==> src/rtl/adc_src_pkg.sv <==
// Shared types and helpers for the ADC I/Q stream source: FSM states,
// saturating offset subtraction and the output packing order.
package adc_src_pkg;

  typedef enum logic [1:0] {
    StIdle,
    StRun,
    StDrain
  } state_e;

  // Widest sample component the helper below supports.
  localparam int unsigned MaxW = 32;

  // Output beat is {Q, I} when set, {I, Q} otherwise.
  localparam bit PackQHigh = 1'b1;

  // a - b at MaxW+1 bits, clamped to the signed range of a w-bit value.
  // Operands must already be sign-extended to MaxW bits.
  function automatic logic signed [MaxW:0] sat_sub(input logic signed [MaxW-1:0] a,
                                                  input logic signed [MaxW-1:0] b,
                                                  input int unsigned w);
    logic signed [MaxW:0] d;
    logic signed [MaxW:0] hi;
    logic signed [MaxW:0] lo;
    d  = $signed({a[MaxW-1], a}) - $signed({b[MaxW-1], b});
    hi = ($signed({{MaxW{1'b0}}, 1'b1}) <<< (w - 1)) - $signed({{MaxW{1'b0}}, 1'b1});
    lo = ~hi;
    if (d > hi) begin
      return hi;
    end else if (d < lo) begin
      return lo;
    end
    return d;
  endfunction

endpackage

==> src/rtl/sync_fifo_fwft.sv <==
// Synchronous first-word-fall-through FIFO. Accepts a push while full as long
// as a pop happens in the same cycle.
module sync_fifo_fwft #(
  parameter int unsigned Width = 32,
  parameter int unsigned Depth = 16
) (
  input  logic                   clk_i,
  input  logic                   rst_i,
  input  logic                   push_i,
  input  logic [Width-1:0]       wdata_i,
  input  logic                   pop_i,
  output logic [Width-1:0]       rdata_o,
  output logic                   full_o,
  output logic                   empty_o,
  output logic [$clog2(Depth):0] level_o
);

  localparam int unsigned AW = $clog2(Depth);

  logic [Width-1:0] mem_q [Depth];
  logic [AW:0]      wptr_q, wptr_d;
  logic [AW:0]      rptr_q, rptr_d;
  logic             do_push;
  logic             do_pop;

  // Extra MSB on the pointers tells full (MSBs differ) from empty (equal).
  always_comb begin
    empty_o = (wptr_q == rptr_q);
    full_o  = (wptr_q[AW] != rptr_q[AW]) && (wptr_q[AW-1:0] == rptr_q[AW-1:0]);
    do_pop  = pop_i && !empty_o;
    do_push = push_i && (!full_o || do_pop);
    wptr_d  = wptr_q + {{AW{1'b0}}, do_push};
    rptr_d  = rptr_q + {{AW{1'b0}}, do_pop};
    rdata_o = mem_q[rptr_q[AW-1:0]];
    level_o = wptr_q - rptr_q;
  end

  always_ff @(posedge clk_i) begin
    if (rst_i) begin
      wptr_q <= '0;
      rptr_q <= '0;
    end else begin
      wptr_q <= wptr_d;
      rptr_q <= rptr_d;
    end
  end

  // Storage is not reset; pointer reset alone discards the contents.
  always_ff @(posedge clk_i) begin
    if (do_push) begin
      mem_q[wptr_q[AW-1:0]] <= wdata_i;
    end
  end

endmodule

==> src/rtl/adc_iq_stream_source.sv <==
// Captures strobed I/Q ADC samples, removes a DC offset with saturation and
// streams packed samples through a FWFT FIFO onto an AXI-Stream master.
module adc_iq_stream_source #(
  parameter int unsigned DW         = 16,
  parameter int unsigned FIFO_DEPTH = 16,
  parameter int unsigned CW         = 16
) (
  input  logic                          clk,
  input  logic                          reset,
  input  logic                          enable,
  input  logic [DW-1:0]                 adc_i,
  input  logic [DW-1:0]                 adc_q,
  input  logic                          adc_valid,
  input  logic [DW-1:0]                 offset_i,
  input  logic [DW-1:0]                 offset_q,
  input  logic                          clr_ovf,
  output logic [2*DW-1:0]               tdata_m,
  output logic                          tvalid_m,
  input  logic                          tready_m,
  output logic [CW-1:0]                 ovf_count,
  output logic                          ovf_irq,
  output logic [$clog2(FIFO_DEPTH):0]   fifo_level,
  output logic                          busy
);

  import adc_src_pkg::*;

  localparam logic [CW-1:0] OvfMax = '1;

  state_e              state_q, state_d;
  logic                s1_valid_q;
  logic [2*DW-1:0]     s1_data_q;
  logic                s1_load;
  logic signed [MaxW:0] i_diff;
  logic signed [MaxW:0] q_diff;
  logic [DW-1:0]       i_sat;
  logic [DW-1:0]       q_sat;
  logic [2*DW-1:0]     s1_data_d;
  logic [CW-1:0]       ovf_q, ovf_d;
  logic                fifo_full;
  logic                fifo_empty;
  logic                push;
  logic                pop;
  logic                drop;

  always_comb begin
    i_diff    = sat_sub(MaxW'($signed(adc_i)), MaxW'($signed(offset_i)), DW);
    q_diff    = sat_sub(MaxW'($signed(adc_q)), MaxW'($signed(offset_q)), DW);
    i_sat     = i_diff[DW-1:0];
    q_sat     = q_diff[DW-1:0];
    s1_data_d = PackQHigh ? {q_sat, i_sat} : {i_sat, q_sat};
  end

  always_comb begin
    state_d = state_q;
    s1_load = 1'b0;
    unique case (state_q)
      StIdle: begin
        if (enable) state_d = StRun;
      end
      StRun: begin
        // Leaving RUN: the sample presented this cycle is not captured.
        if (!enable) state_d = StDrain;
        else         s1_load = adc_valid;
      end
      StDrain: begin
        if (enable)                         state_d = StRun;
        else if (fifo_empty && !s1_valid_q) state_d = StIdle;
      end
      default: state_d = StIdle;
    endcase
  end

  always_ff @(posedge clk) begin
    if (reset) begin
      state_q    <= StIdle;
      s1_valid_q <= 1'b0;
      s1_data_q  <= '0;
    end else begin
      state_q    <= state_d;
      s1_valid_q <= s1_load;
      if (s1_load) s1_data_q <= s1_data_d;
    end
  end

  // A full FIFO still takes the stage-1 sample when the head leaves this cycle.
  always_comb begin
    tvalid_m = !fifo_empty;
    pop      = tvalid_m && tready_m;
    push     = s1_valid_q && (!fifo_full || pop);
    drop     = s1_valid_q && !push;
  end

  sync_fifo_fwft #(
    .Width (2 * DW),
    .Depth (FIFO_DEPTH)
  ) u_fifo (
    .clk_i   (clk),
    .rst_i   (reset),
    .push_i  (push),
    .wdata_i (s1_data_q),
    .pop_i   (pop),
    .rdata_o (tdata_m),
    .full_o  (fifo_full),
    .empty_o (fifo_empty),
    .level_o (fifo_level)
  );

  // Clear and a coincident drop leave the count at one so the drop is kept.
  always_comb begin
    ovf_d = ovf_q;
    if (clr_ovf) begin
      ovf_d = CW'(drop);
    end else if (drop && (ovf_q != OvfMax)) begin
      ovf_d = ovf_q + 1'b1;
    end
  end

  always_ff @(posedge clk) begin
    if (reset) begin
      ovf_q <= '0;
    end else begin
      ovf_q <= ovf_d;
    end
  end

  always_comb begin
    ovf_count = ovf_q;
    ovf_irq   = drop;
    busy      = (state_q != StIdle);
  end

endmodule

==> config.mk <==
export PLATFORM = asap7
export DESIGN_NAME = adc_iq_stream_source
export DESIGN_NICKNAME = d
export VERILOG_FILES = /design/src/rtl/adc_src_pkg.sv /design/src/rtl/sync_fifo_fwft.sv /design/src/rtl/adc_iq_stream_source.sv
export SDC_FILE = /design/constraint.sdc
export NUM_CORES = 1
export LEC_CHECK = 0
export BUFFER_PORTS_ARGS = -buffer_cell BUFx2_ASAP7_75t_R
export CAP_MARGIN = 20
export CORE_MARGIN = 1.2
export CORE_UTILIZATION = 55
export CORNER = BC
export CTS_CLUSTER_SIZE = 25
export DETAILED_ROUTE_END_ITERATION = 10
export PLACE_DENSITY_LB_ADDON = 0.25
export SLEW_MARGIN = 20
export SYNTH_ARGS = -nofsm -noshare
export SYNTH_HDL_FRONTEND = slang
export SYNTH_SLANG_ARGS = --single-unit
==> constraint.sdc <==
# times in ps, capacitances in fF
create_clock -name clk -period 312 [get_ports clk]
set_input_delay 0 -clock clk [delete_from_list [all_inputs] [get_ports clk]]
set_output_delay 0 -clock clk [all_outputs]
set_load 3 [all_outputs]
==> results of run 1 <==
==> cell families after synthesis <==
| family | Yosys count | share of synthesized area |
|---|---|---|
| adders and majority gates | 37 | 0.01232 |
| buffers and inverters | 664 | 0.09192 |
| and+or+nand+nor | 990 | 0.2046 |
| DFF | 573 | 0.3889 |
| xor gates and xnor gates | 58 | 0.02178 |
| AOI/OAI and AO/OA | 1099 | 0.2805 |
==> flip-flops by register name, indices dropped and copies added (netlist names) <==
register       cells
u_fifo.wptr_q      5
u_fifo.mem_q     512
state_q            2
s1_valid_q         1
u_fifo.rptr_q      5
ovf_count         16
s1_data_q         32
==> where the power goes <==
part / switching [W] / internal (W)
logic: 0.000386 / 0.000500
clock network: 0.000981 / 0.00106
registers: 0.0000844 / 0.00286
total: 0.00145 / 0.00442
==> per-stage QoR <==
stage | TNS, ps | area, um2
floorplan | 0 | 429.7
global placement | 0 | 432.1
detailed placement | -6.983 | 432.1
CTS | 0 | 462.3
global route | -776.6 | 470.0
finish | -740.7 | 470.0
==> repair_timing <==
item / in CTS / in global routing
hold buffers: 206 / 0
cloned: 4 / 15
endpoints found under the hold margin: 61 / 0
pin swaps: 28 / 81
setup buffers: 6 / 25
gates resized for setup: 44 / 96
setup endpoints to repair: 35 / 59
==> path summary, 6_finish.rpt <==
path	start	to	slack [ps]
setup / recovery	u_fifo.rptr_q[1]	u_fifo.mem_q[3][24]	-26
hold / removal	offset_q[4]	s1_data_q[20]	6
hold reg to reg	u_fifo.mem_q[10][4]	u_fifo.mem_q[10][4]	35
setup reg to reg	u_fifo.rptr_q[1]	u_fifo.mem_q[3][24]	-26
==> critical path: cells and delay by family (launching register included) <==
| family | cells | cell delay [ps] |
|---|---|---|
| AND/OR/NAND/NOR | 3 | 98 |
| XOR/XNOR | 1 | 18 |
| AO/OA/AOI/OAI | 2 | 37 |
| buffers and inverters | 3 | 63 |
| flip-flops | 1 | 52 |
==> layer usage <==
layer / vias up / track usage / wire, um
M1: 11940 / - / -
M2: 17750 / 0.3062 / 3852
M3: 2295 / 0.2857 / 5461
M4: 149 / 0.02443 / 1311
M5: 2 / 0.01088 / 107
M6: 0 / 0 / 1
M7: - / 0 / 0
==> cell type report <==
cell class | count | area, um2
inverter | 335 | 14.74
fill | 3722 | 297.3
sequential | 573 | 167.1
timing repair buffer | 472 | 44.54
tap | 256 | 7.465
clock buffer | 49 | 11.94
clock inverter | 2 | 0.3937
multi-input combinational | 2185 | 223.8
==> layout by cell type (no fill, tap or decap), drive strengths merged, types with 93 or more instances in the layout <==
cell | Yosys | final
AOI21 | 369 | 369
DFFHQN | 573 | 573
OR3 | 93 | 93
OA211 | 241 | 241
BUF | 329 | 521
INV | 335 | 336
OA21 | 219 | 219
NAND2 | 354 | 355
AO21 | 197 | 197
AND3 | 415 | 415
==> flow_summary.json, run 1 <==
{
  "ctsHtreeMaxLevel": 1,
  "ff2ff_path_depth": 9,
  "post-place-ws_ps": -5.736,
  "avgSynthCellArea_um2": 0.1256,
  "post-place-cells": 3566,
  "initial_utilization": 0.5599,
  "dr.first_iter.drc_count": 806,
  "area_growth_pct": 9.389,
  "synth-async-reset-ratio": 0,
  "worst_setup_path_start_kind": "register",
  "cts_sinks": 573,
  "yosys-top-cells-count": "DFFHQNx1, AND3x1, AOI21x1",
  "finalHoldViolations": 0,
  "setup_ws_ps": -25.55,
  "slowest_delay_ps": 52,
  "holdPathStages": 7,
  "overflow": 0,
  "num_rows": 102,
  "worst_pin_slew_ps": 178.4,
  "vias_per_cell": 8.299,
  "yosysSeqAreaShare": 0.3889,
  "place_congestion": 0.5577,
  "required_ps": 374,
  "post-route-util": 0.6125,
  "synth_area_um2": 429.7,
  "grt_max_degree": 93,
  "core_um2": 767.4,
  "io_pins": 126,
  "fmax_ghz": 2.963,
  "holdWs_ps": 5.889,
  "syn_nets": 3497,
  "die_h_um": 30.35,
  "ys.flop_type": "DFFHQNx1",
  "critPathKind": "register to register",
  "slew_headroom": 0.4424,
  "crit_arrival_ps": 399,
  "setup_viol": 55,
  "slew_viol_final": 0,
  "ctsLongestPathBuffers": 3,
  "synth_area_leaders": "DFFHQNx1, AOI21x1, AND3x1",
  "drt_first_pass_iters": 4,
  "synth_seq_cells": 573,
  "peakVddDrop_uv": 6727,
  "layout.nets": 3673,
  "synth.top_cell.area_share": 0.3889,
  "status": "finished with violations",
  "port-buffer-count": 125,
  "total_power_w": 0.005873,
  "leakagePower_nw": 361.8,
  "clock_skew_ps": 10.90,
  "wl_um": 10730,
  "drive_above_1_share": 0.3247,
  "grt_pass1_vias": 28740,
  "syn_inst": 3421,
  "dr_total_vias": 32130,
  "dpl.hpwl_um": 6317,
  "cp_cell_sequence": "BUFx6f, BUFx3, XOR2x2, OR4x1, OA21x2, AND3x2, BUFx24, AND3x1, AOI21x1",
  "cts_tree": "done",
  "grt_usage": 0.1303,
  "cp_slowest_cell": "DFFHQNx3",
  "route.detailed.drc": 0,
  "violations": "negative setup slack",
  "die_w_um": 30.35,
  "rsz0062_at_grt": "true",
  "fin_cells": 3872,
  "power_density_mw_per_mm2": 12490,
  "synthDistinctLibCells": 43,
  "crit_path_end_kind": "register",
  "grt_pass1_wl_um": 15660,
  "synth_top_area_cell": "DFFHQNx1",
  "clkSlewWorstSetupHoldPaths_ps": 14,
  "cts_made_buffers": 30,
  "routedWlPerCell_um": 2.772,
  "synth_most_common_cell": "DFFHQNx1",
  "fin_crit_sh": 1.082,
  "diodes": 0,
  "min_period_ps": 337.5,
  "critPathMaxFanout": 89,
  "postRouteAntennaNets": 0,
  "clkLatencyLatePin_ps": 81,
  "clock-root-buffer": "BUFx8",
  "die_area_um2": 921.1,
  "hp-class": "input port to register",
  "maxCapViolCount": 0,
  "yosysWarningCount": 1
}
(Power assumes the default switching activity.)
==> run 2: changes to the inputs <==
--- a/config.mk
+++ b/config.mk
@@ -13,6 +13,7 @@
 export CTS_CLUSTER_SIZE = 25
 export DETAILED_ROUTE_END_ITERATION = 10
 export PLACE_DENSITY_LB_ADDON = 0.25
+export RECOVER_POWER = 50
 export SLEW_MARGIN = 20
 export SYNTH_ARGS = -nofsm -noshare
 export SYNTH_HDL_FRONTEND = slang
==> flow_summary.json, run 2 (synthesis results as in run 1) <==
{
  "slew_viol_final": 0,
  "worst_pin_slew_ps": 178.6,
  "diodes": 0,
  "cts_tree": "done",
  "final_common_cell": "DFFHQNx1",
  "dr.first_iter.drc_count": 810,
  "port-buffer-count": 125,
  "rsz0062_at_grt": "true",
  "maxCapViolCount": 0,
  "finalHoldViolations": 0,
  "die_area_um2": 921.1,
  "nFillCells": 3723,
  "grt_pass1_vias": 28740,
  "holdPathStages": 7,
  "place_area_um2": 432.1,
  "violations": "negative setup slack",
  "required_ps": 374,
  "initial_utilization": 0.5599,
  "routedWlPerCell_um": 2.773,
  "critPathMaxFanout": 89,
  "clkSlewWorstSetupHoldPaths_ps": 14,
  "status": "finished with violations",
  "dr_total_vias": 32100,
  "leakagePower_nw": 361.8,
  "crit_arrival_ps": 399,
  "drt_first_pass_iters": 4,
  "power_density_mw_per_mm2": 12490,
  "ctsHtreeMaxLevel": 1,
  "area_growth_pct": 9.385,
  "layout.nets": 3673,
  "finalInstanceArea_um2": 470.0,
  "vias_per_cell": 8.291,
  "setup_ws_ps": -25.75,
  "grt_usage": 0.1303,
  "clock_skew_ps": 10.99,
  "post-place-ws_ps": -5.736,
  "fmax_ghz": 2.961,
  "route.detailed.drc": 0,
  "worst_setup_path_start_kind": "register",
  "fin_crit_sh": 1.083,
  "grt_pass1_wl_um": 15660,
  "ff2ff_path_depth": 9,
  "dpl.hpwl_um": 6317,
  "clkLatencyLatePin_ps": 81,
  "fin_cells": 3872,
  "mostFrequentLayoutCells": "DFFHQNx1, AND3x1, AOI21x1",
  "ctsLongestPathBuffers": 3,
  "post-route-util": 0.6125,
  "hp-class": "input port to register",
  "slew_headroom": 0.4420,
  "overflow": 0,
  "min_period_ps": 337.8,
  "grt_max_degree": 93,
  "num_rows": 102,
  "post-place-cells": 3566,
  "setup_viol": 56,
  "peakVddDrop_uv": 6728,
  "core_um2": 767.4,
  "largest_register_ffs": 512,
  "wl_um": 10740,
  "io_pins": 126,
  "postRouteAntennaNets": 0,
  "place_congestion": 0.5577,
  "die_h_um": 30.35,
  "crit_path_end_kind": "register",
  "cts_made_buffers": 30,
  "cts_sinks": 573,
  "drive_above_1_share": 0.3244,
  "critPathKind": "register to register",
  "die_w_um": 30.35,
  "clock-root-buffer": "BUFx8"
}
[run 2: final cells by class]
| cell class | instances | area [um2] | share of cell area |
|---|---|---|---|
| sequential | 573 | 167.1 | 0.3556 |
| clock buffer | 49 | 11.94 | 0.02541 |
| clock inverter | 2 | 0.3937 | 0.0008375 |
| multi-input combinational | 2185 | 223.8 | 0.4761 |
| tap | 256 | 7.465 | 0.01588 |
| inverter | 335 | 14.74 | 0.03136 |
| timing repair buffer | 472 | 44.54 | 0.09477 |
[run 2: power breakdown]
group | total (W) | switching, W | internal [W]
clock | 0.00204 | 0.000981 | 0.00106
sequential | 0.00294 | 0.0000845 | 0.00286
combinational | 0.000887 | 0.000387 | 0.000500
total | 0.00587 | 0.00145 | 0.00442
[run 2: final timing paths]
kind                             from                   to  slack, ps
setup / recovery     u_fifo.rptr_q[1]  u_fifo.mem_q[3][24]        -26
hold reg to reg   u_fifo.mem_q[10][4]  u_fifo.mem_q[10][4]         35
hold / removal            offset_q[4]        s1_data_q[20]          6
setup reg to reg     u_fifo.rptr_q[1]  u_fifo.mem_q[3][24]        -26
[run 2: per-layer routing]
layer,track usage,routed length (um),vias up
M7,0,0,-
M4,0.02443,1312,147
M3,0.2857,5462,2282
M5,0.01088,106,2
M6,0,1,0
M2,0.3062,3854,17740
M1,-,-,11940
[run 2: timing repair]
item,in CTS,in global routing
setup buffers,6,25
hold buffers,206,0
pin swaps,28,81
endpoints found under the hold margin,61,0
endpoints found under the setup margin,35,59
cloned,4,15
resized for setup,44,96
[run 2: critical path, stage by stage, from the launching register on]
cell	delay [ps]
DFFHQNx3	52
BUFx6f	19
BUFx3	14
XOR2x2	18
OR4x1	33
OA21x2	27
AND3x2	30
BUFx24	30
AND3x1	35
AOI21x1	10
[run 2: per-stage QoR]
stage | hold WS, ps | setup TNS, ps | power, W
final | 5.893 | -734.7 | 0.005873
after global routing | 3.734 | -776.6 | 0.005970
after CTS | 1.163 | 0 | 0.005830
after detailed placement | 21.08 | -6.983 | 0.003801
after global placement | 19.66 | 0 | 0.003794
after floorplan | 4.688 | 0 | 0.003645
==> run 3: changes to the inputs <==
--- a/config.mk
+++ b/config.mk
@@ -5,6 +5,7 @@
 export SDC_FILE = /design/constraint.sdc
 export NUM_CORES = 1
 export LEC_CHECK = 0
+export ABC_AREA = 1
 export BUFFER_PORTS_ARGS = -buffer_cell BUFx2_ASAP7_75t_R
 export CAP_MARGIN = 20
 export CORE_MARGIN = 1.2
==> flow_summary.json, run 3 <==
{
  "slew_headroom": 0.5126,
  "critical_path_buf_inv_count": 3,
  "slew_viol_final": 0,
  "min_period_ps": 330.3,
  "synth_top_area_cell": "DFFHQNx1",
  "wl_m3_um": 4458,
  "ys.flop_type": "DFFHQNx1",
  "die_area_um2": 895.8,
  "synth.top_cell.area_share": 0.4008,
  "vias_per_cell": 7.714,
  "initial_utilization": 0.5562,
  "crit_arrival_ps": 330,
  "clock-root-buffer": "BUFx8",
  "ctsHtreeMaxLevel": 1,
  "synthDistinctLibCells": 33,
  "status": "finished with violations",
  "die_h_um": 29.93,
  "syn_nets": 3387,
  "ctsLongestPathBuffers": 3,
  "leakagePower_nw": 326.3,
  "setup_ws_ps": -18.27,
  "largest_register_ffs": 512,
  "violations": "negative setup slack",
  "place_area_um2": 422.7,
  "post-place-cells": 3529,
  "cp_slowest_cell": "DFFHQNx3",
  "required_ps": 312,
  "final_common_cell": "NAND2x1",
  "slowest_delay_ps": 51,
  "nFillCells": 3701,
  "dpl.hpwl_um": 5740,
  "fin_crit_sh": 1.059,
  "peakVddDrop_uv": 9388,
  "syn_inst": 3311,
  "drive_above_1_share": 0.3155,
  "route.detailed.drc": 0,
  "total_power_w": 0.005793,
  "die_w_um": 29.93,
  "wl_um": 9061,
  "grt_max_degree": 99,
  "maxCapViolCount": 0,
  "worst_path_most_repeated_cell": "AO21x1",
  "grt_usage": 0.1184,
  "avgSynthCellArea_um2": 0.1259,
  "io_pins": 126,
  "dr.first_iter.drc_count": 618,
  "yosysWarningCount": 1,
  "synth_seq_cells": 573,
  "grt_pass1_vias": 26990,
  "cts_tree": "done",
  "post-place-ws_ps": 4.087,
  "crit_path_end_kind": "output port",
  "hp-class": "input port to register",
  "clkLatencyLatePin_ps": 79,
  "clock_skew_ps": 10.90,
  "num_rows": 101,
  "core_um2": 749.5,
  "fmax_ghz": 3.028,
  "layout.nets": 3605,
  "critPathKind": "register to output port",
  "diodes": 0,
  "finalInstanceArea_um2": 452.3,
  "dr_total_vias": 29320,
  "path_depth": 8,
  "cts_made_buffers": 29,
  "drt-m2-wl_um": 3561,
  "overflow": 0,
  "ff2ff_path_depth": 12,
  "mostFrequentLayoutCells": "NAND2x1, AO21x1, DFFHQNx1",
  "cp_cell_sequence": "BUFx6f, BUFx12f, AO21x1, AO21x1, AO21x1, NAND2x1, AO22x1, BUFx2",
  "area_growth_pct": 8.492,
  "grt_pass1_wl_um": 14070,
  "holdPathStages": 6,
  "routedWlPerCell_um": 2.384,
  "yosys-top-cells-count": "AO21x1, NAND2x1, DFFHQNx1",
  "place_congestion": 0.5555,
  "synth_area_um2": 416.9,
  "worst_setup_path_start_kind": "register",
  "port-buffer-count": 125,
  "worst_pin_slew_ps": 156.0,
  "holdWs_ps": 2.985,
  "synth_most_common_cell": "AO21x1",
  "fin_cells": 3800,
  "yosysSeqAreaShare": 0.4008,
  "power_density_mw_per_mm2": 12810,
  "postRouteAntennaNets": 0,
  "finalHoldViolations": 0,
  "cts_sinks": 573,
  "critPathMaxFanout": 71,
  "synth_area_leaders": "DFFHQNx1, OA21x2, AO21x1",
  "path_delay_family": "compound AO/OA/AOI/OAI gates",
  "synth-async-reset-ratio": 0,
  "setup_viol": 26,
  "wl_m4_um": 953,
  "rsz0062_at_grt": "true",
  "drt_first_pass_iters": 4,
  "clkSlewWorstSetupHoldPaths_ps": 15
}
==> run 3: cell types whose count changed after synthesis, sizes merged, moves of 186 or more <==
| cell | change |
|---|---|
| NAND2 | +245 |
| OA211 | -235 |
| AOI21 | -313 |
| AND3 | -377 |
| OA21 | +294 |
| AO21 | +387 |
| NOR2 | +186 |
==> run 3: path summary, 6_finish.rpt <==
kind	from	slack, ps	end
setup reg to reg	u_fifo.rptr_q[1]	-2	u_fifo.mem_q[9][5]
setup / recovery	u_fifo.rptr_q[0]	-18	tdata_m[30]
hold / removal	adc_valid	3	s1_valid_q
hold reg to reg	ovf_count[15]	37	ovf_count[15]
==> run 3: metal layers <==
| layer | track usage | vias up | share of wire |
|---|---|---|---|
| M7 | 0 | - | 0 |
| M6 | 0 | 0 | 0 |
| M5 | 0.01020 | 0 | 0.0097 |
| M4 | 0.02203 | 98 | 0.11 |
| M3 | 0.2474 | 1692 | 0.49 |
| M2 | 0.2946 | 16160 | 0.39 |
| M1 | - | 11370 | - |
==> run 3: area by class of cell <==
type                       instances  area, um2  share of cell area
timing repair buffer             441      37.67             0.08330
clock buffer                      41      11.49             0.02540
clock inverter                     8     0.7290            0.001612
multi-input combinational       2244      217.3              0.4804
tap                              253      7.377             0.01631
sequential                       573      167.1              0.3695
inverter                         240      10.59             0.02340
==> run 3: power breakdown <==
part | total [W] | internal (W) | switching, W
clock network | 0.00205 | 0.00106 | 0.000985
registers | 0.00290 | 0.00285 | 0.0000496
logic | 0.000843 | 0.000437 | 0.000406
==> run 3: through the flow <==
stage	setup TNS, ps	utilization
floorplan	0	-
global placement	0	0.5640
detailed placement	0	0.5640
CTS	-72.31	0.6024
global route	-699.1	0.6034
finish	-136.4	0.6034
==> run 3: what timing repair did <==
action / CTS / global route
pin swaps: 0 / 28
gates cloned: 0 / 1
setup buffers: 2 / 3
hold buffers: 216 / 0
endpoints found under the hold margin: 58 / 0
gates resized for setup: 29 / 38
endpoints found under the setup margin: 36 / 144
==> run 3: logic make-up (layout without fill, tap and decap cells) <==
family / Yosys count / in the layout / share of synthesized area
AND/OR/NAND/NOR: 906 / 906 / 0.1952
adder cells (fa/ha/maj): 6 / 6 / 0.002938
XOR/XNOR: 43 / 43 / 0.01654
buffers and inverters: 494 / 730 / 0.07726
flip-flops: 573 / 573 / 0.4008
AO/OA/AOI/OAI: 1289 / 1289 / 0.3073
==> run 3: worst min-delay path, cell delays in order <==
cell and delay, ps:
BUFx2 11, BUFx2 12, BUFx2 12, NAND2x1 7
NOR2x1 22, AND2x2 28
